The PDK used here is IHP SG13G2 with a modified .lib file: the timing, capacitance and power values were changed, while the .lef, .gds and wire RC files are unchanged. All results below are for the modified .lib, and differ from what the original PDK gives.

$ cat src/rtl/instruction_pkg.sv
// ---------------------------------------------------------------------------
// instruction_pkg
// Shared definitions for the execution-stage M-extension divide path.
//   div_state_e  : sequencer states of the iterative divider
//   DIV..REMU    : funct3 codes of the RV32M divide/remainder instructions
//   XLEN_DEFAULT : default datapath width
// No ports (package).
// ---------------------------------------------------------------------------
package instruction_pkg;

  localparam int XLEN_DEFAULT = 32;

  typedef enum logic [1:0] {
    IDLE = 2'd0,
    CALC = 2'd1,
    FIX  = 2'd2,
    DONE = 2'd3
  } div_state_e;

  // funct3 encodings of the divide family (OP opcode, funct7 = 0000001)
  localparam logic [2:0] DIV  = 3'b100;
  localparam logic [2:0] DIVU = 3'b101;
  localparam logic [2:0] REM  = 3'b110;
  localparam logic [2:0] REMU = 3'b111;

endpackage

$ cat src/rtl/div_ctrl_step.sv
// ---------------------------------------------------------------------------
// div_ctrl_step
// One radix-2 restoring-division step, purely combinational.
// Ports:
//   p       in  XLEN  current partial remainder (always < b)
//   a_msb   in  1     next dividend bit shifted into the partial remainder
//   b       in  XLEN  divisor magnitude
//   next_p  out XLEN  partial remainder after this step
//   q_bit   out 1     quotient bit produced by this step
// Instantiating two of these back to back gives a radix-4 step.
// ---------------------------------------------------------------------------
module div_ctrl_step #(
  parameter int XLEN = 32
) (
  input  logic [XLEN-1:0] p,
  input  logic            a_msb,
  input  logic [XLEN-1:0] b,
  output logic [XLEN-1:0] next_p,
  output logic            q_bit
);

  logic [XLEN:0] shifted;

  assign shifted = {p, a_msb};

  // The trial subtraction succeeds when the shifted remainder is at least b.
  // Because p < b, a successful difference always fits in XLEN bits, so the
  // low-order subtract below is exact and the top bit of shifted only matters
  // for the comparison.
  assign q_bit  = (shifted >= {1'b0, b});
  assign next_p = q_bit ? (shifted[XLEN-1:0] - b) : shifted[XLEN-1:0];

endmodule

$ cat src/rtl/div_ctrl.sv
// ---------------------------------------------------------------------------
// div_ctrl
// Iterative radix-2 divider sequencer for RV32M DIV/DIVU/REM/REMU. Accepts one
// operation from the execution stage, stalls it through hazard_x while the
// XLEN iterations and the sign fixup run, then pulses div_wb for one cycle.
// Divide-by-zero and signed overflow are answered directly without iterating.
// Ports:
//   clk        in  1     clock, rising edge
//   reset      in  1     asynchronous active-low reset
//   div_start  in  1     issue request, only honoured in IDLE
//   div_signed in  1     1 = DIV/REM, 0 = DIVU/REMU
//   dividend   in  XLEN  rs1 value
//   divisor    in  XLEN  rs2 value
//   kill       in  1     flush of the operation in flight
//   hazard_x   out 1     stall request to the execution stage
//   div_wb     out 1     one-cycle result-valid strobe
//   Qo         out XLEN  quotient, held until the next accepted start
//   Ro         out XLEN  remainder, held until the next accepted start
//   RSIGN      out 1     sign of the accepted dividend in signed mode
// ---------------------------------------------------------------------------
module div_ctrl
  import instruction_pkg::*;
#(
  parameter int XLEN = XLEN_DEFAULT
) (
  input  logic            clk,
  input  logic            reset,
  input  logic            div_start,
  input  logic            div_signed,
  input  logic [XLEN-1:0] dividend,
  input  logic [XLEN-1:0] divisor,
  input  logic            kill,
  output logic            hazard_x,
  output logic            div_wb,
  output logic [XLEN-1:0] Qo,
  output logic [XLEN-1:0] Ro,
  output logic            RSIGN
);

  localparam int              CNT_W   = $clog2(XLEN);
  localparam logic [XLEN-1:0] MIN_INT = {1'b1, {(XLEN-1){1'b0}}};

  div_state_e state, state_next;

  logic [XLEN-1:0]  a_reg;
  logic [XLEN-1:0]  b_reg;
  logic [XLEN-1:0]  p_reg;
  logic             neg_q;
  logic             neg_r;
  logic [CNT_W-1:0] counter;

  logic            acc;
  logic            dividend_neg;
  logic            divisor_neg;
  logic            div_by_zero;
  logic            overflow;
  logic            fast_path;
  logic [XLEN-1:0] a_mag;
  logic [XLEN-1:0] b_mag;
  logic [XLEN-1:0] step_p;
  logic            step_q;

  assign acc          = div_start & ~kill & (state == IDLE);
  assign dividend_neg = div_signed & dividend[XLEN-1];
  assign divisor_neg  = div_signed & divisor[XLEN-1];
  assign div_by_zero  = (divisor == '0);
  assign overflow     = div_signed & (dividend == MIN_INT) & (&divisor);
  assign fast_path    = div_by_zero | overflow;

  // The most negative value negates to itself, which read as unsigned is
  // exactly its magnitude, so no special case is needed here.
  assign a_mag = dividend_neg ? -dividend : dividend;
  assign b_mag = divisor_neg  ? -divisor  : divisor;

  div_ctrl_step #(
    .XLEN(XLEN)
  ) u_step (
    .p     (p_reg),
    .a_msb (a_reg[XLEN-1]),
    .b     (b_reg),
    .next_p(step_p),
    .q_bit (step_q)
  );

  // State register.
  always_ff @(posedge clk or negedge reset) begin
    if (!reset) begin
      state <= IDLE;
    end else begin
      state <= state_next;
    end
  end

  // Next-state logic. The counter reaches zero on the last of the XLEN
  // iterations; kill only aborts the CALC and FIX states.
  always_comb begin
    state_next = state;
    case (state)
      IDLE: begin
        if (acc) begin
          state_next = fast_path ? DONE : CALC;
        end
      end
      CALC: begin
        if (kill) begin
          state_next = IDLE;
        end else if (counter == '0) begin
          state_next = FIX;
        end
      end
      FIX:     state_next = kill ? IDLE : DONE;
      DONE:    state_next = IDLE;
      default: state_next = IDLE;
    endcase
  end

  // Outputs. hazard_x covers the accept cycle itself so the issuing
  // instruction is held immediately; it drops in DONE so that instruction
  // advances alongside div_wb.
  always_comb begin
    hazard_x = acc | (state == CALC) | (state == FIX);
    div_wb   = (state == DONE);
  end

  // Datapath. The dividend register doubles as the quotient register: each
  // step shifts one dividend bit out of the top and one quotient bit into the
  // bottom. Qo/Ro are only written on a fast-path accept or in FIX, so a
  // killed operation leaves the previous result visible.
  always_ff @(posedge clk or negedge reset) begin
    if (!reset) begin
      a_reg   <= '0;
      b_reg   <= '0;
      p_reg   <= '0;
      neg_q   <= 1'b0;
      neg_r   <= 1'b0;
      counter <= '0;
      Qo      <= '0;
      Ro      <= '0;
      RSIGN   <= 1'b0;
    end else begin
      if (acc) begin
        RSIGN <= dividend_neg;
        if (div_by_zero) begin
          Qo <= '1;
          Ro <= dividend;
        end else if (overflow) begin
          Qo <= MIN_INT;
          Ro <= '0;
        end else begin
          a_reg   <= a_mag;
          b_reg   <= b_mag;
          p_reg   <= '0;
          neg_q   <= dividend_neg ^ divisor_neg;
          neg_r   <= dividend_neg;
          counter <= CNT_W'(XLEN - 1);
        end
      end else if ((state == CALC) && !kill) begin
        p_reg   <= step_p;
        a_reg   <= {a_reg[XLEN-2:0], step_q};
        counter <= counter - CNT_W'(1);
      end else if ((state == FIX) && !kill) begin
        Qo <= neg_q ? -a_reg : a_reg;
        Ro <= neg_r ? -p_reg : p_reg;
      end
    end
  end

endmodule

$ cat config.mk
export PLATFORM = ihp-sg13g2
export DESIGN_NAME = div_ctrl
export DESIGN_NICKNAME = d
export VERILOG_FILES = /design/src/rtl/instruction_pkg.sv /design/src/rtl/div_ctrl_step.sv /design/src/rtl/div_ctrl.sv
export SDC_FILE = /design/constraint.sdc
export NUM_CORES = 1
export LEC_CHECK = 0
export BUFFER_PORTS_ARGS = -buffer_cell sg13g2_buf_4
export CORE_UTILIZATION = 47
export DETAILED_ROUTE_END_ITERATION = 8
export GPL_TIMING_DRIVEN = 0
export HOLD_SLACK_MARGIN = 0.08
export LIB_FILES = /design/modified/sg13g2_stdcell_typ_1p20V_25C.lib
export PLACE_DENSITY = 0.76
export SLEW_MARGIN = 5
export SYNTH_ARGS = -nofsm -noshare
export SYNTH_HDL_FRONTEND = slang
export SYNTH_SLANG_ARGS = --single-unit
export TNS_END_PERCENT = 30
$ cat constraint.sdc
create_clock -name clk -period 1.9 [get_ports clk]
set_input_delay 0.095 -clock clk [delete_from_list [all_inputs] [get_ports clk]]
set_output_delay 0.095 -clock clk [all_outputs]
set_load 0.05 [all_outputs]
$ cat ihp-sg13g2_excerpts/config.mk
# Excerpt of ihp-sg13g2/config.mk
# A value set with ?= is a default, which the design's own settings replace.
export DONT_USE_CELLS += \
sg13g2_lgcp_1 \
sg13g2_sighold \
sg13g2_slgcp_1 \
sg13g2_dfrbp_2
export MIN_ROUTING_LAYER    ?= Metal2
export MAX_ROUTING_LAYER    ?= Metal5
$ cat ihp-sg13g2_excerpts/tech.lef
# Excerpt of ihp-sg13g2/lef/sg13g2_tech.lef
LAYER Metal1
  TYPE ROUTING ;
  DIRECTION HORIZONTAL ;
  PITCH 0.42 ;
  WIDTH 0.16 ;
END Metal1
LAYER Metal2
  TYPE ROUTING ;
  DIRECTION VERTICAL ;
  PITCH 0.48 ;
  WIDTH 0.20 ;
END Metal2
LAYER Metal3
  TYPE ROUTING ;
  DIRECTION HORIZONTAL ;
  PITCH 0.42 ;
  WIDTH 0.20 ;
END Metal3
LAYER Metal4
  TYPE ROUTING ;
  DIRECTION VERTICAL ;
  PITCH 0.48 ;
  WIDTH 0.20 ;
END Metal4
LAYER Metal5
  TYPE ROUTING ;
  DIRECTION HORIZONTAL ;
  PITCH 0.42 ;
  WIDTH 0.20 ;
END Metal5
# Excerpt of ihp-sg13g2/lef/sg13g2_stdcell.lef
SITE CoreSite
  CLASS CORE ;
  SIZE 0.48 BY 3.78 ;
END CoreSite
$ cat ihp-sg13g2_excerpts/setRC.tcl
# Excerpt of ihp-sg13g2/setRC.tcl
# Resistance in kohm and capacitance in pF, per um of wire. Final timing uses extracted values instead.
set_layer_rc -layer Metal2 -resistance 2.53519E-03 -capacitance 1.69121E-04
set_layer_rc -layer Metal3 -resistance 1.54329E-03 -capacitance 1.82832E-04
set_layer_rc -layer Metal4 -resistance 6.31424E-04 -capacitance 1.66454E-04
set_layer_rc -layer Metal5 -resistance 6.84051E-04 -capacitance 8.57431E-05
set_wire_rc -signal -resistance 2.07259E-03 -capacitance 1.73072E-04
set_wire_rc -clock -resistance 2.48603E-03 -capacitance 1.44812E-04
$ cat ihp-sg13g2_excerpts/modified/cells.lib
/* modified .lib: these are not the original PDK's values */
/* An excerpt, not the whole library; the values are the modified ones that the flow read. It holds,
   for a selection of cell families, the type with the most total area after synthesis (run 1). Some
   cells of the worst setup path after layout (run 1) are included. Some of that path's arcs have
   their delay table, with only the index points near the path's slews and loads. Where several
   tables fit an arc's edges, the slowest sets its delay; tables that set no delay on this path are
   left out. The other tables are samples, cut to their first index points. Other cells, attributes
   and tables are omitted. */
/* /design/modified/sg13g2_stdcell_typ_1p20V_25C.lib (modified) */
library (sg13g2_stdcell_typ_1p20V_25C) {
  delay_model : table_lookup;
  capacitive_load_unit (1,pf);
  leakage_power_unit : "1pW";
  time_unit : "1ns";
  voltage_unit : "1V";
  nom_voltage : 1.2;
  power_lut_template (POWER_7x7ds1) {
    variable_1 : input_transition_time;
    variable_2 : total_output_net_capacitance;
  }
  lu_table_template (TIMING_DELAY_7x7ds1) {
    variable_1 : input_net_transition;
    variable_2 : total_output_net_capacitance;
  }
  power_lut_template (passive_POWER_7x1ds1) {
    variable_1 : input_transition_time;
  }
  cell (sg13g2_a21oi_1) {
    area : 9.072;
    cell_leakage_power : 74.41;
    pin (Y) {
      direction : "output";
      function : "!((A1*A2)+B1)";
      timing () {
        related_pin : "A1";
        timing_sense : negative_unate;
        timing_type : combinational;
        cell_rise (TIMING_DELAY_7x7ds1) {
          index_1 ("0.0186, 0.0966, 0.174");
          index_2 ("0.001, 0.0234");
          values ( \
            "0.0309607, 0.117944", \
            "0.0479475, 0.139367", \
            "0.0572462, 0.157378" \
          );
        }
      }
    }
    pin (A1) {
      direction : "input";
      capacitance : 0.00277281;
    }
    pin (A2) {
      direction : "input";
      capacitance : 0.00280553;
    }
    pin (B1) {
      direction : "input";
      capacitance : 0.00264803;
    }
  }
  cell (sg13g2_and2_1) {
    area : 9.072;
    cell_leakage_power : 129.353;
    pin (X) {
      direction : "output";
      function : "(A*B)";
      timing () {
        related_pin : "A";
        timing_sense : positive_unate;
        timing_type : combinational;
        cell_rise (TIMING_DELAY_7x7ds1) {
          index_1 ("0.0186, 0.0966, 0.174");
          index_2 ("0.001, 0.0234, 0.039");
          values ( \
            "0.0656345, 0.133731, 0.176997", \
            "0.0975023, 0.166563, 0.209753", \
            "0.118415, 0.188293, 0.231708" \
          );
        }
      }
    }
    pin (A) {
      direction : "input";
      capacitance : 0.00277139;
    }
    pin (B) {
      direction : "input";
      capacitance : 0.00276437;
    }
  }
  cell (sg13g2_buf_1) {
    area : 7.2576;
    cell_leakage_power : 95.9758;
    pin (X) {
      direction : "output";
      function : "A";
      timing () {
        related_pin : "A";
        timing_sense : positive_unate;
        timing_type : combinational;
        cell_fall (TIMING_DELAY_7x7ds1) {
          index_1 ("0.0186, 0.0966, 0.174");
          index_2 ("0.001, 0.0234");
          values ( \
            "0.030565, 0.0625768", \
            "0.0495792, 0.0824389", \
            "0.0611442, 0.0948091" \
          );
        }
      }
    }
    pin (A) {
      direction : "input";
      capacitance : 0.00205968;
    }
  }
  cell (sg13g2_dfrbpq_1) {
    area : 48.9888;
    cell_leakage_power : 408.413;
    pin (Q) {
      direction : "output";
      function : "IQ";
      timing () {
        related_pin : "CLK";
        timing_sense : non_unate;
        timing_type : rising_edge;
        cell_fall (TIMING_DELAY_7x7ds1) {
          index_1 ("0.0186, 0.0966");
          index_2 ("0.001, 0.0234");
          values ( \
            "0.100285, 0.135927", \
            "0.124731, 0.160454" \
          );
        }
      }
    }
    pin (CLK) {
      direction : "input";
      capacitance : 0.00238192;
      internal_power () {
        rise_power (passive_POWER_7x1ds1) {
          index_1 ("0.0186, 0.0966, 0.174");
          values ( \
            "0.0162388, 0.0156709, 0.0157097" \
          );
        }
      }
    }
    pin (D) {
      direction : "input";
      capacitance : 0.00122087;
    }
    pin (RESET_B) {
      direction : "input";
      capacitance : 0.00437453;
    }
    ff (IQ,IQN) {
      clear : "RESET_B'";
      clocked_on : "CLK";
      next_state : "D";
    }
  }
  cell (sg13g2_inv_1) {
    area : 5.4432;
    cell_leakage_power : 68.6735;
    pin (Y) {
      direction : "output";
      function : "!(A)";
      timing () {
        related_pin : "A";
        timing_sense : negative_unate;
        timing_type : combinational;
        cell_rise (TIMING_DELAY_7x7ds1) {
          index_1 ("0.0186, 0.0966, 0.174");
          index_2 ("0.001, 0.0234, 0.039");
          values ( \
            "0.0203591, 0.0840479, 0.126856", \
            "0.0394351, 0.126105, 0.170619", \
            "0.0489647, 0.15942, 0.209125" \
          );
        }
      }
    }
    pin (A) {
      direction : "input";
      capacitance : 0.00286745;
    }
  }
  cell (sg13g2_mux2_1) {
    area : 18.144;
    cell_leakage_power : 211.852;
    pin (X) {
      direction : "output";
      function : "(!S*A0)+(S*A1)";
      timing () {
        related_pin : "A0";
        timing_sense : positive_unate;
        timing_type : combinational;
        cell_rise (TIMING_DELAY_7x7ds1) {
          index_1 ("0.0186, 0.0966, 0.174");
          index_2 ("0.001, 0.0234");
          values ( \
            "0.0614324, 0.116346", \
            "0.0890472, 0.144219", \
            "0.107839, 0.163705" \
          );
        }
      }
    }
    pin (A0) {
      direction : "input";
      capacitance : 0.00305861;
    }
    pin (A1) {
      direction : "input";
      capacitance : 0.00317307;
    }
    pin (S) {
      direction : "input";
      capacitance : 0.00555534;
    }
  }
  cell (sg13g2_nand2_1) {
    area : 7.2576;
    cell_leakage_power : 59.3093;
    pin (Y) {
      direction : "output";
      function : "!(A*B)";
    }
    pin (A) {
      direction : "input";
      capacitance : 0.00251076;
    }
    pin (B) {
      direction : "input";
      capacitance : 0.00259096;
    }
  }
  cell (sg13g2_nand4_1) {
    area : 10.8864;
    pin (Y) {
      direction : "output";
      function : "!(A*B*C*D)";
      timing () {
        related_pin : "A";
        timing_sense : negative_unate;
        timing_type : combinational;
        cell_fall (TIMING_DELAY_7x7ds1) {
          index_1 ("0.0186, 0.0966");
          index_2 ("0.001, 0.0234");
          values ( \
            "0.0599993, 0.248021", \
            "0.087448, 0.282976" \
          );
        }
      }
    }
    pin (A) {
      direction : "input";
      capacitance : 0.0024978;
    }
    pin (B) {
      direction : "input";
      capacitance : 0.002619;
    }
    pin (C) {
      direction : "input";
      capacitance : 0.00263529;
    }
    pin (D) {
      direction : "input";
      capacitance : 0.00260943;
    }
  }
  cell (sg13g2_nor2_1) {
    area : 7.2576;
    cell_leakage_power : 56.388;
    pin (Y) {
      direction : "output";
      function : "!(A+B)";
    }
    pin (A) {
      direction : "input";
      capacitance : 0.00249336;
    }
    pin (B) {
      direction : "input";
      capacitance : 0.00239363;
    }
  }
  cell (sg13g2_nor2_2) {
    area : 10.8864;
    pin (Y) {
      direction : "output";
      function : "!(A+B)";
      timing () {
        related_pin : "B";
        timing_sense : negative_unate;
        timing_type : combinational;
        cell_fall (TIMING_DELAY_7x7ds1) {
          index_1 ("0.0186, 0.0966, 0.174");
          index_2 ("0.001, 0.0234");
          values ( \
            "0.0191644, 0.0461821", \
            "0.0374743, 0.0844383", \
            "0.0471243, 0.109478" \
          );
        }
      }
    }
    pin (A) {
      direction : "input";
      capacitance : 0.00475872;
    }
    pin (B) {
      direction : "input";
      capacitance : 0.00459554;
    }
  }
  cell (sg13g2_o21ai_1) {
    area : 9.072;
    cell_leakage_power : 82.316;
    pin (Y) {
      direction : "output";
      function : "!((A1+A2)*B1)";
      timing () {
        related_pin : "A1";
        timing_sense : negative_unate;
        timing_type : combinational;
        cell_rise (TIMING_DELAY_7x7ds1) {
          index_1 ("0.0186, 0.0966, 0.174");
          index_2 ("0.001, 0.0234");
          values ( \
            "0.0741941, 0.248226", \
            "0.105837, 0.284196", \
            "0.126411, 0.314979" \
          );
        }
      }
      internal_power () {
        related_pin : "B1";
        rise_power (POWER_7x7ds1) {
          index_1 ("0.0186, 0.0966, 0.174");
          index_2 ("0.001, 0.0234");
          values ( \
            "0.0025029, 0.00326191", \
            "0.00227624, 0.00291308", \
            "0.00249538, 0.00269929" \
          );
        }
      }
    }
    pin (A1) {
      direction : "input";
      capacitance : 0.00296696;
    }
    pin (A2) {
      direction : "input";
      capacitance : 0.00293973;
    }
    pin (B1) {
      direction : "input";
      capacitance : 0.00282447;
    }
  }
  cell (sg13g2_or2_1) {
    area : 9.072;
    cell_leakage_power : 141.321;
    pin (X) {
      direction : "output";
      function : "(A+B)";
    }
    pin (A) {
      direction : "input";
      capacitance : 0.00229594;
    }
    pin (B) {
      direction : "input";
      capacitance : 0.00213632;
    }
  }
  cell (sg13g2_or3_1) {
    area : 12.7008;
    pin (X) {
      direction : "output";
      function : "(A+B+C)";
      timing () {
        related_pin : "C";
        timing_sense : positive_unate;
        timing_type : combinational;
        cell_fall (TIMING_DELAY_7x7ds1) {
          index_1 ("0.0186, 0.0966, 0.174");
          index_2 ("0.001, 0.0234");
          values ( \
            "0.108134, 0.179866", \
            "0.135653, 0.208009", \
            "0.15779, 0.231401" \
          );
        }
      }
    }
    pin (A) {
      direction : "input";
      capacitance : 0.00241263;
    }
    pin (B) {
      direction : "input";
      capacitance : 0.0023507;
    }
    pin (C) {
      direction : "input";
      capacitance : 0.00223486;
    }
  }
  cell (sg13g2_xnor2_1) {
    area : 14.5152;
    cell_leakage_power : 194.767;
    pin (Y) {
      direction : "output";
      function : "!(A^B)";
      timing () {
        related_pin : "B";
        timing_sense : positive_unate;
        timing_type : combinational;
        when : "A";
        cell_fall (TIMING_DELAY_7x7ds1) {
          index_1 ("0.0186, 0.0966");
          index_2 ("0.001, 0.0234, 0.039");
          values ( \
            "0.0733787, 0.166454, 0.231348", \
            "0.106037, 0.201573, 0.266692" \
          );
        }
      }
      internal_power () {
        related_pin : "B";
        rise_power (POWER_7x7ds1) {
          index_1 ("0.0186, 0.0966, 0.174");
          index_2 ("0.001, 0.0234");
          values ( \
            "0.00922741, 0.00918906", \
            "0.00883627, 0.00901914", \
            "0.00884274, 0.00903531" \
          );
        }
      }
    }
    pin (A) {
      direction : "input";
      capacitance : 0.00550935;
    }
    pin (B) {
      direction : "input";
      capacitance : 0.00498654;
    }
  }
}
The following results are with the modified .lib, not the original.
# Use of the excerpt's cells after synthesis (run 1)
[synth_cell_usage]
columns = ["cell_type", "n", "total_area_um2"]
rows = [
  ["dfrbpq_1", 170, 8328.1],
  ["o21ai_1", 250, 2268.0],
  ["xnor2_1", 134, 1945.0],
  ["nand2_1", 239, 1734.6],
  ["buf_1", 113, 820.1],
  ["nor2_1", 113, 820.1],
  ["a21oi_1", 88, 798.3],
  ["inv_1", 70, 381.0],
  ["and2_1", 21, 190.5],
  ["nand4_1", 16, 174.2],
  ["or2_1", 18, 163.3],
  ["mux2_1", 6, 108.9],
  ["or3_1", 5, 63.5],
  ["other types (18)", 327, 3631.1],
  ["total", 1570, 21426.7],
]

# Cell delays on the worst setup path of the routed design (run 1)
# With extracted wires. A load is pins plus wire; the timer also models wire resistance, so a delay can differ from the table's value at that load.
[layout_path_start]
path_kind = "register to register"
launch_clock_arrival_ns = 0.1851
[layout_arcs]
columns = ["cell_type", "pins", "edge_in_out", "wire_delay_in_ns", "input_transition_ns", "load_cap_pF", "arc_delay_ns", "out_arrival_ns"]
rows = [
  ["dfrbpq_1", "CLK to Q", "rise to fall", 0.0000, 0.0140, 0.0083, 0.1105, 0.2955],
  ["buf_8", "A to X", "fall to fall", 0.0000, 0.0224, 0.0370, 0.0448, 0.3403],
  ["nor4_2", "B to Y", "fall to rise", 0.0007, 0.0166, 0.0038, 0.1187, 0.4597],
  ["buf_2", "A to X", "rise to rise", 0.0000, 0.0931, 0.0151, 0.0659, 0.5256],
  ["nand4_1", "B to Y", "rise to fall", 0.0003, 0.0252, 0.0057, 0.1161, 0.6420],
  ["buf_1", "A to X", "fall to fall", 0.0000, 0.1106, 0.0098, 0.0646, 0.7066],
  ["nor4_2", "D to Y", "fall to rise", 0.0001, 0.0239, 0.0038, 0.0783, 0.7850],
  ["buf_2", "A to X", "rise to rise", 0.0000, 0.0931, 0.0185, 0.0688, 0.8538],
  ["nand4_1", "A to Y", "rise to fall", 0.0006, 0.0288, 0.0054, 0.1004, 0.9549],
  ["buf_2", "A to X", "fall to fall", 0.0000, 0.1038, 0.0114, 0.0660, 1.0209],
  ["or4_1", "C to X", "fall to fall", 0.0002, 0.0187, 0.0072, 0.1826, 1.2037],
  ["or2_1", "A to X", "fall to fall", 0.0001, 0.0513, 0.0045, 0.1107, 1.3144],
  ["buf_4", "A to X", "fall to fall", 0.0000, 0.0308, 0.0136, 0.0446, 1.3591],
  ["or3_1", "C to X", "fall to fall", 0.0001, 0.0147, 0.0105, 0.1371, 1.4964],
  ["nor3_2", "B to Y", "fall to rise", 0.0002, 0.0532, 0.0099, 0.1122, 1.6088],
  ["nor2_2", "B to Y", "rise to fall", 0.0001, 0.0958, 0.0059, 0.0474, 1.6563],
  ["xnor2_1", "B to Y", "fall to fall", 0.0000, 0.0347, 0.0043, 0.0939, 1.7502],
  ["o21ai_1", "A1 to Y", "fall to rise", 0.0000, 0.0483, 0.0081, 0.1419, 1.8922],
  ["o21ai_1", "A1 to Y", "rise to fall", 0.0001, 0.1298, 0.0016, 0.0927, 1.9850],
]
[layout_path_end]
t_arrival_ns = 1.9850
required_ns = 2.0150
path_slack_ns = 0.0300

The following results are with the modified .lib, not the original.
==> results of run 1 <==
logic make-up (layout without fill, tap and decap cells):
family	count (synthesis)	count (layout)
AO/OA/AOI/OAI	401	401
XOR/XNOR	176	176
buffers and inverters	216	605
flip-flops	170	170
multiplexers	6	6
AND/OR/NAND/NOR	601	601
through the flow:
step	area, um2	utilization	hold WS, ns	setup TNS (ns)
CTS	26300	0.583	0.0803	-0.0514
global route	27000	0.599	0.0803	-0.453
global placement	23300	0.516	0.174	-38.59
floorplan	21400	-	0.158	0
detailed placement	24000	0.533	0.191	-65.12
finish	27000	0.599	0.0974	0
power breakdown:
part	total, mW	switching [mW]	internal, mW
registers	8.68	0.270	8.41
clock network	3.69	1.15	2.54
logic	5.41	2.85	2.56
tightest hold or removal path, cell delays in order:
cell	delay (ns)
buf_4	0.04
xnor2_1	0.08
o21ai_1	0.05
cell usage after synthesis (all sizes together), types with 12 or more instances:
cell type    n
nor4        19
nor3        42
buf        146
inv         70
dfrbpq     170
or2         18
nand2      239
o21ai      250
a221oi      16
and2        21
nand3       25
nand4       16
nand2b      56
nor2b       24
a22oi       35
xor2        42
xnor2      134
nor2       113
a21o        12
a21oi       88
timing repair:
action,4_1_cts,5_1_grt
setup buffers,31,47
resized for setup,30,64
endpoints found under the setup margin,165,144
endpoints found under the hold margin,19,4
pin swaps,24,52
hold buffers,19,4
cell type report:
class	count	share of cell area
repair buffers	334	0.140
clock buffers	59	0.0591
multi-input cells	1184	0.434
plain buffers	142	0.0443
flip-flops and latches	170	0.309
inverters	70	0.0141
routing by layer:
metal | vias up | track usage | part of all wire
Metal5 | - | 0 | 0.0015
Metal4 | 6 | 0.0123 | 0.084
Metal3 | 670 | 0.171 | 0.42
Metal2 | 5809 | 0.289 | 0.50
Metal1 | 6154 | - | -
worst paths after layout:
kind                                           start                      to
worst max-delay path            a_reg[0]$_DFFE_PN0P_      Qo[30]$_DFFE_PN0P_
max in group asynchronous                      reset      Qo[30]$_DFFE_PN0P_
min in group asynchronous                      reset  counter[4]$_DFFE_PN0P_
worst min-delay path                      divisor[5]    b_reg[5]$_DFFE_PN0P_
worst max register to register  a_reg[0]$_DFFE_PN0P_      Qo[30]$_DFFE_PN0P_
worst min register to register    Ro[31]$_DFFE_PN0P_      Ro[31]$_DFFE_PN0P_
==> out/qor.yml, run 1 <==
sta:
  drv_fanout: 1
  report.final.slew_viol_count: 0
  min_period_ns: 1.87
  setup_viol: 0
  finalHoldViolations: 0
  max_slew_margin: 0.896
  fmax_mhz: 535
  fin_worst_skew_ns: 0.0148
  tightest_slew_ns: 0.262
  layout_setup_ws_ns: 0.0300
  rsz0062_at_grt: "yes"
  period_share: 0.984
clocking:
  clk_latency_ns: 0.20
  clk_root_buffer_cell: "buf_8"
  cts.path.max_buffers: 3
  numCtsBuffers: 49
  htree_levels: 5
  clk_pin_slew_ns: 0.02
  numClockSinks: 170
  cts_tree: "built"
route:
  dr.first_iter.drc_count: 1022
  drc: 0
  finalWirelength_mm: 55.9
  ant_nets: 0
  vias: 12639
  wl_metal2_mm: 27.9
  metal4_length_mm: 4.72
  dr.pass1.iters: 5
  vias_per_cell: 6.45
  wl_per_cell_um: 28.6
  route.metal3.wl_mm: 23.3
placed_design:
  place_congestion: 0.513
  io_buffer_count: 126
  place_ws_ns: -0.605
  dp_hpwl_mm: 43.2
  dpl.cell_count: 1803
floorplanning:
  die-area_mm2: 0.0618
  die_w_um: 249
  start_util: 0.475
  io_pins: 136
  nWellTaps: 0
  core_mm2: 0.0451
  die_y_um: 249
  fp-row-count: 56
layout:
  fillCellCount: 2374
  drive_gt1_frac: 0.155
  layout-area-overhead-vs-synth_pct: 26.0
  regArea_mm2: 0.00834
  antenna_cells: 0
  instances_no_fill: 1959
  final_cell_mix: "buf_1, o21ai_1, nand2_1"
  multiInputGateArea_mm2: 0.0117
  fin_nets: 2020
global_routing:
  grtUsageTotal: 0.115
  grt_overflow: 0
  grt_antenna_before_repair: 0
  grt_max_degree: 17
  grt_pass1_vias: 11620
  grt_first_pass_wirelength_mm: 81.9
yosys:
  ys_types: 31
  ys.flop_type: "dfrbpq_1"
  syn_inst: 1570
  synth_top_area_frac: 0.389
  synth-simple-area-share: 0.237
  syn_avg_cell_area_um2: 13.6
  synth_nets: 1639
  yosysTopAreaCell: "dfrbpq_1"
  synth_comb_area_leader: "simple AND/OR/NAND/NOR gates"
  ys_top_cells_by_area: "dfrbpq_1, o21ai_1, xnor2_1"
  ys_seq_area_frac: 0.389
  ys_seq_elements: 170
  yosysWarnings: 1
  synth_compound_area_frac: 0.179
  synthMuxAreaShare: 0.00508
  synthesis.area_mm2: 0.0214
  synth_xor_area_frac: 0.119
worst_setup_path:
  arrival_ns: 1.98
  endpoint_kind: "flip-flop"
  slowest_stage: "or4_1"
  cp.buffers_inverters: 6
  path_common_cell: "buf_2"
  r2r_cells: 18
  crit_family: "simple AND/OR/NAND/NOR gates"
  crit_cells: 18
  cp-start-kind: "flip-flop"
  path_class: "reg2reg"
  crit_chain: "buf_8 > nor4_2 > buf_2 > nand4_1 > buf_1 > nor4_2 > buf_2 > nand4_1 > buf_2 > or4_1 > or2_1 > buf_4 > or3_1 > nor3_2 > nor2_2 > xnor2_1 > o21ai_1 > o21ai_1"
  r2r_slack_ns: 0.03
  worstPathRequired_ns: 2.01
  max_stage_delay_ns: 0.18
  crit_fanout: 6
hold_path:
  hold_depth: 3
  hold_path_class: "in2reg"
power:
  power.total_mw: 17.8
  vdd_ir_drop_max_uv: 13600
  p_leak_nw: 1140
  powerDensity_mw_per_mm2: 658
run_status:
  violations: "max-fanout violations"
  status: "finished, violations left"
job:
  max_cap_viol_count: 0
No activity file was read; power rests on OpenSTA's default activity.
==> inputs of run 2 (changes only) <==
GPL_TIMING_DRIVEN = 1   (was 0)
The following results are with the modified .lib, not the original.
==> out/qor.yml, run 2 (same netlist as run 1, synthesis figures left out) <==
job:
  max_cap_viol_count: 0  # unchanged
placed_design:
  placed_cell_area_mm2: 0.0240  # about the same
  io_buffer_count: 135  # was 126
  place_congestion: 0.515  # was 0.513
  dp_hpwl_mm: 37.0  # was 43.2 mm
clocking:
  clk_latency_ns: 0.19  # was 0.20 ns
  numClockSinks: 170  # unchanged
  cts.path.max_buffers: 3  # unchanged
  clk_root_buffer_cell: "buf_8"  # unchanged
  htree_levels: 5  # unchanged
  numCtsBuffers: 49  # unchanged
  clk_pin_slew_ns: 0.02  # about the same
  cts_tree: "built"  # unchanged
route:
  wl_per_cell_um: 24.8  # was 28.6 um
  dr.first_iter.drc_count: 669  # was 1022
  drc: 0  # unchanged
  vias_per_cell: 6.18  # was 6.45
  vias: 11731  # was 12639
  finalWirelength_mm: 47.1  # was 55.9 mm
  dr.pass1.iters: 5  # unchanged
  ant_nets: 0  # unchanged
worst_setup_path:
  cp-start-kind: "flip-flop"  # unchanged
  path_class: "reg2reg"  # unchanged
  reg2reg_from: "p_reg[3]$_DFFE_PN0P_"  # was a_reg[0]$_DFFE_PN0P_
  worstReg2RegEnd: "Ro[26]$_DFFE_PN0P_"  # was Qo[30]$_DFFE_PN0P_
  endpoint_kind: "flip-flop"  # unchanged
  arrival_ns: 2.02  # was 1.98 ns
  worstPathRequired_ns: 2.01  # about the same
  crit_fanout: 3  # was 6
  r2r_cells: 14  # was 18
  r2r_slack_ns: -0.01  # was 0.03 ns
floorplanning:
  die_y_um: 249  # unchanged
  nWellTaps: 0  # unchanged
  die-area_mm2: 0.0618  # unchanged
  io_pins: 136  # unchanged
  start_util: 0.475  # unchanged
  core_mm2: 0.0451  # unchanged
  fp-row-count: 56  # unchanged
  die_w_um: 249  # unchanged
hold_path:
  hold_path_class: "in2reg"  # unchanged
  min_to: "b_reg[5]$_DFFE_PN0P_"  # unchanged
  holdCritStartpoint: "divisor[5]"  # unchanged
  hold_depth: 3  # unchanged
sta:
  setup_viol: 2  # was 0
  period_share: 1.01  # was 0.984
  min_period_ns: 1.91  # was 1.87 ns
  fmax_mhz: 523  # was 535 MHz
  fin_worst_skew_ns: 0.00735  # was 0.0148 ns
  report.final.slew_viol_count: 0  # unchanged
  max_slew_margin: 0.856  # was 0.896
  tightest_slew_ns: 0.360  # was 0.262 ns
  drv_fanout: 1  # unchanged
  finalSetupTns_ns: -0.0276  # was 0 ns
  finalHoldViolations: 0  # unchanged
  rsz0062_at_grt: "yes"  # unchanged
  layout_setup_ws_ns: -0.0138  # was 0.0300 ns
global_routing:
  grt_first_pass_wirelength_mm: 73.0  # was 81.9 mm
  grtUsageTotal: 0.0986  # was 0.115
  grt_pass1_vias: 11269  # was 11620
  grt_max_degree: 17  # unchanged
  grt_overflow: 0  # unchanged
  grt_antenna_before_repair: 0  # unchanged
layout:
  final_common_cell: "o21ai_1"
  antenna_cells: 0  # unchanged
  final_core_util: 0.585  # was 0.599
  fillCellCount: 2403  # was 2374
  stdcell_area_mm2: 0.0264  # was 0.0270 mm2
  final_cell_mix: "o21ai_1, nand2_1, buf_1"  # was buf_1, o21ai_1, nand2_1
  drive_gt1_frac: 0.137  # was 0.155
  fin_nets: 1959  # was 2020
  layout-area-overhead-vs-synth_pct: 23.2  # was 26.0%
run_status:
  status: "finished, violations left"  # unchanged
  violations: "max-fanout violations, negative setup slack"  # was max-fanout violations
power:
  vdd_ir_drop_max_uv: 13000  # was 13600 uV
  p_leak_nw: 1170  # was 1140 nW
  powerDensity_mw_per_mm2: 663  # was 658 mW/mm2
## run 2: cell types whose count changed in the layout (fill, tap and decap cells not counted), sizes merged
cell         delta
buf            -65
dlygate4sd3     +4
## run 2: power breakdown
group / switching, mW / total, mW / internal (mW)
clock: 1.11 / 3.65 / 2.54
sequential: 0.449 / 8.86 / 8.41
combinational: 2.57 / 5.00 / 2.43
total: 4.13 / 17.5 / 13.4
## run 2: through the flow
step	setup WS, ns	hold slack (ns)	power [mW]	instances
after floorplan	0.125	0.158	12.1	1570
after global placement	-0.0457	0.173	13.3	1778
after detailed placement	-0.0889	0.178	13.4	1778
after CTS	0.00838	0.0848	17.1	1864
after global routing	-0.204	0.0901	18.3	1898
final	-0.0138	0.0905	17.5	1898
## run 2: worst max path at each step
stage / startpoint / to / slack [ns] / cells past startpoint
floorplan: divisor[0] / a_reg[10]$_DFFE_PN0P_ / 0.13 / 17
global placement: divisor[1] / b_reg[12]$_DFFE_PN0P_ / -0.05 / 14
detailed placement: divisor[1] / b_reg[5]$_DFFE_PN0P_ / -0.09 / 14
CTS: dividend[2] / Qo[13]$_DFFE_PN0P_ / 0.008 / 16
global route: p_reg[3]$_DFFE_PN0P_ / Ro[26]$_DFFE_PN0P_ / -0.20 / 14
finish: p_reg[3]$_DFFE_PN0P_ / Ro[26]$_DFFE_PN0P_ / -0.01 / 14
## run 2: area by class of cell
type                       instances  area, um2  area share
multi-input combinational       1184      11700       0.442
inverter                          70        381      0.0144
timing repair buffer             415       4430       0.168
sequential                       170       8340       0.316
clock buffer                      59       1590      0.0604
## run 2: critical path: stages (launching register included)
cell      delay, ns
dfrbpq_2       0.12
or4_1          0.23
nor4_2         0.15
buf_2          0.07
nand4_1        0.11
buf_2          0.07
nand2b_2       0.12
nand3b_1       0.12
buf_2          0.06
nor4_2         0.16
nand2b_1       0.13
o21ai_1        0.17
xnor2_1        0.16
a22oi_1        0.06
o21ai_1        0.10
## run 2: what timing repair did
action,CTS,global route
endpoints found under the hold margin,27,0
endpoints found under the setup margin,0,163
setup buffers,0,34
resized for setup,0,26
hold buffers,27,0
## run 2: routing by layer
layer	routed length [um]	vias to the layer above	GRT usage
Metal1	-	6015	-
Metal5	62	-	0
Metal2	23700	5339	0.239
Metal4	2290	6	0.00345
Metal3	21100	371	0.160
==> inputs of run 3 (changes only) <==
PLACE_DENSITY = default   (was 0.76)
PLACE_DENSITY_LB_ADDON = 0.1   (was default)
The following results are with the modified .lib, not the original.
==> out/qor.yml, run 3 (same netlist as run 1, synthesis figures left out) <==
clocking:
  numCtsBuffers: 49  # unchanged
  cts_tree: "built"  # unchanged
  clk_root_buffer_cell: "buf_8"  # unchanged
  htree_levels: 5  # unchanged
  numClockSinks: 170  # unchanged
  cts.path.max_buffers: 3  # unchanged
  clk_pin_slew_ns: 0.02  # about the same
  clk_latency_ns: 0.20  # was 0.19 ns
route:
  vias: 11365  # was 11731
  dr.first_iter.drc_count: 753  # was 669
  metal4_length_mm: 1.64  # was 2.29 mm
  vias_per_cell: 6.00  # was 6.18
  finalWirelength_mm: 47.2  # was 47.1 mm
  wl_per_cell_um: 24.9  # was 24.8 um
  ant_nets: 0  # unchanged
  dr.pass1.iters: 5  # unchanged
  route.metal3.wl_mm: 21.0  # was 21.1 mm
  drc: 0  # unchanged
  wl_metal2_mm: 24.5  # was 23.7 mm
floorplanning:
  die_y_um: 249  # unchanged
  io_pins: 136  # unchanged
  start_util: 0.475  # unchanged
  die_w_um: 249  # unchanged
  core_mm2: 0.0451  # unchanged
  nWellTaps: 0  # unchanged
  fp-row-count: 56  # unchanged
  die-area_mm2: 0.0618  # unchanged
layout:
  final_common_cell: "o21ai_1"  # unchanged
  fin_nets: 1956  # was 1959
  antenna_cells: 0  # unchanged
  layout-area-overhead-vs-synth_pct: 23.1  # was 23.2%
  instances_no_fill: 1895  # was 1898
  drive_gt1_frac: 0.132  # was 0.137
  final_cell_mix: "o21ai_1, nand2_1, buf_1"  # unchanged
global_routing:
  grt_pass1_vias: 11283  # was 11269
  grt_first_pass_wirelength_mm: 74.0  # was 73.0 mm
  grt_antenna_before_repair: 0  # unchanged
  grt_max_degree: 17  # unchanged
  grt_overflow: 0  # unchanged
  grtUsageTotal: 0.101  # was 0.0986
worst_setup_path:
  worstPathRequired_ns: 2.01  # about the same
  path_class: "in2reg"  # was reg2reg
  endpoint_kind: "flip-flop"  # unchanged
  arrival_ns: 1.89  # was 2.02 ns
  cp-start-kind: "primary input"  # was flip-flop
  crit_fanout: 8  # was 3
run_status:
  status: "finished, violations left"  # unchanged
  violations: "max-fanout violations"  # was max-fanout violations, negative setup slack
sta:
  hold_ws_ns: 0.0893  # was 0.0905 ns
  fin_worst_skew_ns: 0.0150  # was 0.00735 ns
  finalHoldViolations: 0  # unchanged
  period_share: 0.935  # was 1.01
  fmax_mhz: 563  # was 523 MHz
  setup_viol: 0  # was 2
  tightest_slew_ns: 0.263  # was 0.360 ns
  finalSetupTns_ns: 0  # was -0.0276 ns
  report.final.slew_viol_count: 0  # unchanged
  min_period_ns: 1.78  # was 1.91 ns
  layout_setup_ws_ns: 0.124  # was -0.0138 ns
  max_slew_margin: 0.895  # was 0.856
  drv_fanout: 1  # unchanged
placed_design:
  dp_hpwl_mm: 38.3  # was 37.0 mm
  place_congestion: 0.519  # was 0.515
  dpl.cell_count: 1793  # was 1778
  io_buffer_count: 135  # unchanged
  place_ws_ns: -0.192  # was -0.0889 ns
power:
  p_leak_nw: 1150  # was 1170 nW
  powerDensity_mw_per_mm2: 656  # was 663 mW/mm2
  power.total_mw: 17.3  # was 17.5 mW
  vdd_ir_drop_max_uv: 13500  # was 13000 uV
hold_path:
  hold_path_class: "in2reg"  # unchanged
job:
  max_cap_viol_count: 0  # unchanged
-- run 3: cell count changes in the layout (fill, tap and decap cells not counted), moves of 2 or more --
cell and delta:
buf_1 -8, dfrbpq_1 +4, dfrbpq_2 -4, dlygate4sd3_1 +3
nand2_1 +3, nand2_2 -3, nor3_1 +3, nor3_2 -3
nor4_1 +2, nor4_2 -2
-- run 3: path summary, 6_finish.rpt --
path,from,end,slack (ns),cells after the start
max in group asynchronous,reset,Qo[11]$_DFFE_PN0P_,1.12,7
setup reg to reg,p_reg[8]$_DFFE_PN0P_,p_reg[28]$_DFFE_PN0P_,0.14,13
hold reg to reg,counter[2]$_DFFE_PN0P_,counter[2]$_DFFE_PN0P_,0.18,2
hold / removal,dividend[5],Ro[5]$_DFFE_PN0P_,0.09,3
setup / recovery,dividend[15],a_reg[14]$_DFFE_PN0P_,0.12,20
min in group asynchronous,reset,counter[4]$_DFFE_PN0P_,0.24,2
-- run 3: where the power goes --
group	total [mW]	switching [mW]	internal, mW
Clock	3.64	1.11	2.54
Combinational	4.80	2.45	2.35
Sequential	8.86	0.458	8.41
-- run 3: per-stage QoR --
stage                      util  cell area (um2)
final                     0.585            26400
after CTS                 0.582            26200
after floorplan               -            21400
after detailed placement  0.535            24100
after global routing      0.585            26400
after global placement    0.535            24100
-- run 3: layout make-up --
class,count,area (um2)
Timing Repair Buffer,412,4460
Inverter,70,381
Clock buffer,59,1590
Sequential cell,170,8330
Multi-Input combinational cell,1184,11600
Fill cell,2508,18700
-- run 3: critical path, cell delays in order --
cell           delay [ns]
dlygate4sd3_1        0.21
buf_4                0.05
nor4_2               0.13
buf_1                0.07
and2_1               0.08
and4_2               0.21
nand3b_1             0.09
buf_1                0.05
nor4_2               0.14
nand2b_1             0.10
nand2b_1             0.12
buf_1                0.05
nand2b_2             0.05
and2_1               0.11
buf_8                0.05
buf_2                0.05
buf_8                0.04
buf_1                0.07
nand2_1              0.07
o21ai_1              0.04
-- run 3: timing repair --
action / CTS / global route
setup buffers: 0 / 13
hold buffers: 30 / 0
hold endpoints to repair: 35 / 0
resized for setup: 0 / 7
setup endpoints to repair: 0 / 124
-- run 3: per-layer routing --
layer / GRT usage / share of wire
Metal5: 0 / 0.000042
Metal3: 0.161 / 0.45
Metal4: 0.00247 / 0.035
Metal2: 0.249 / 0.52
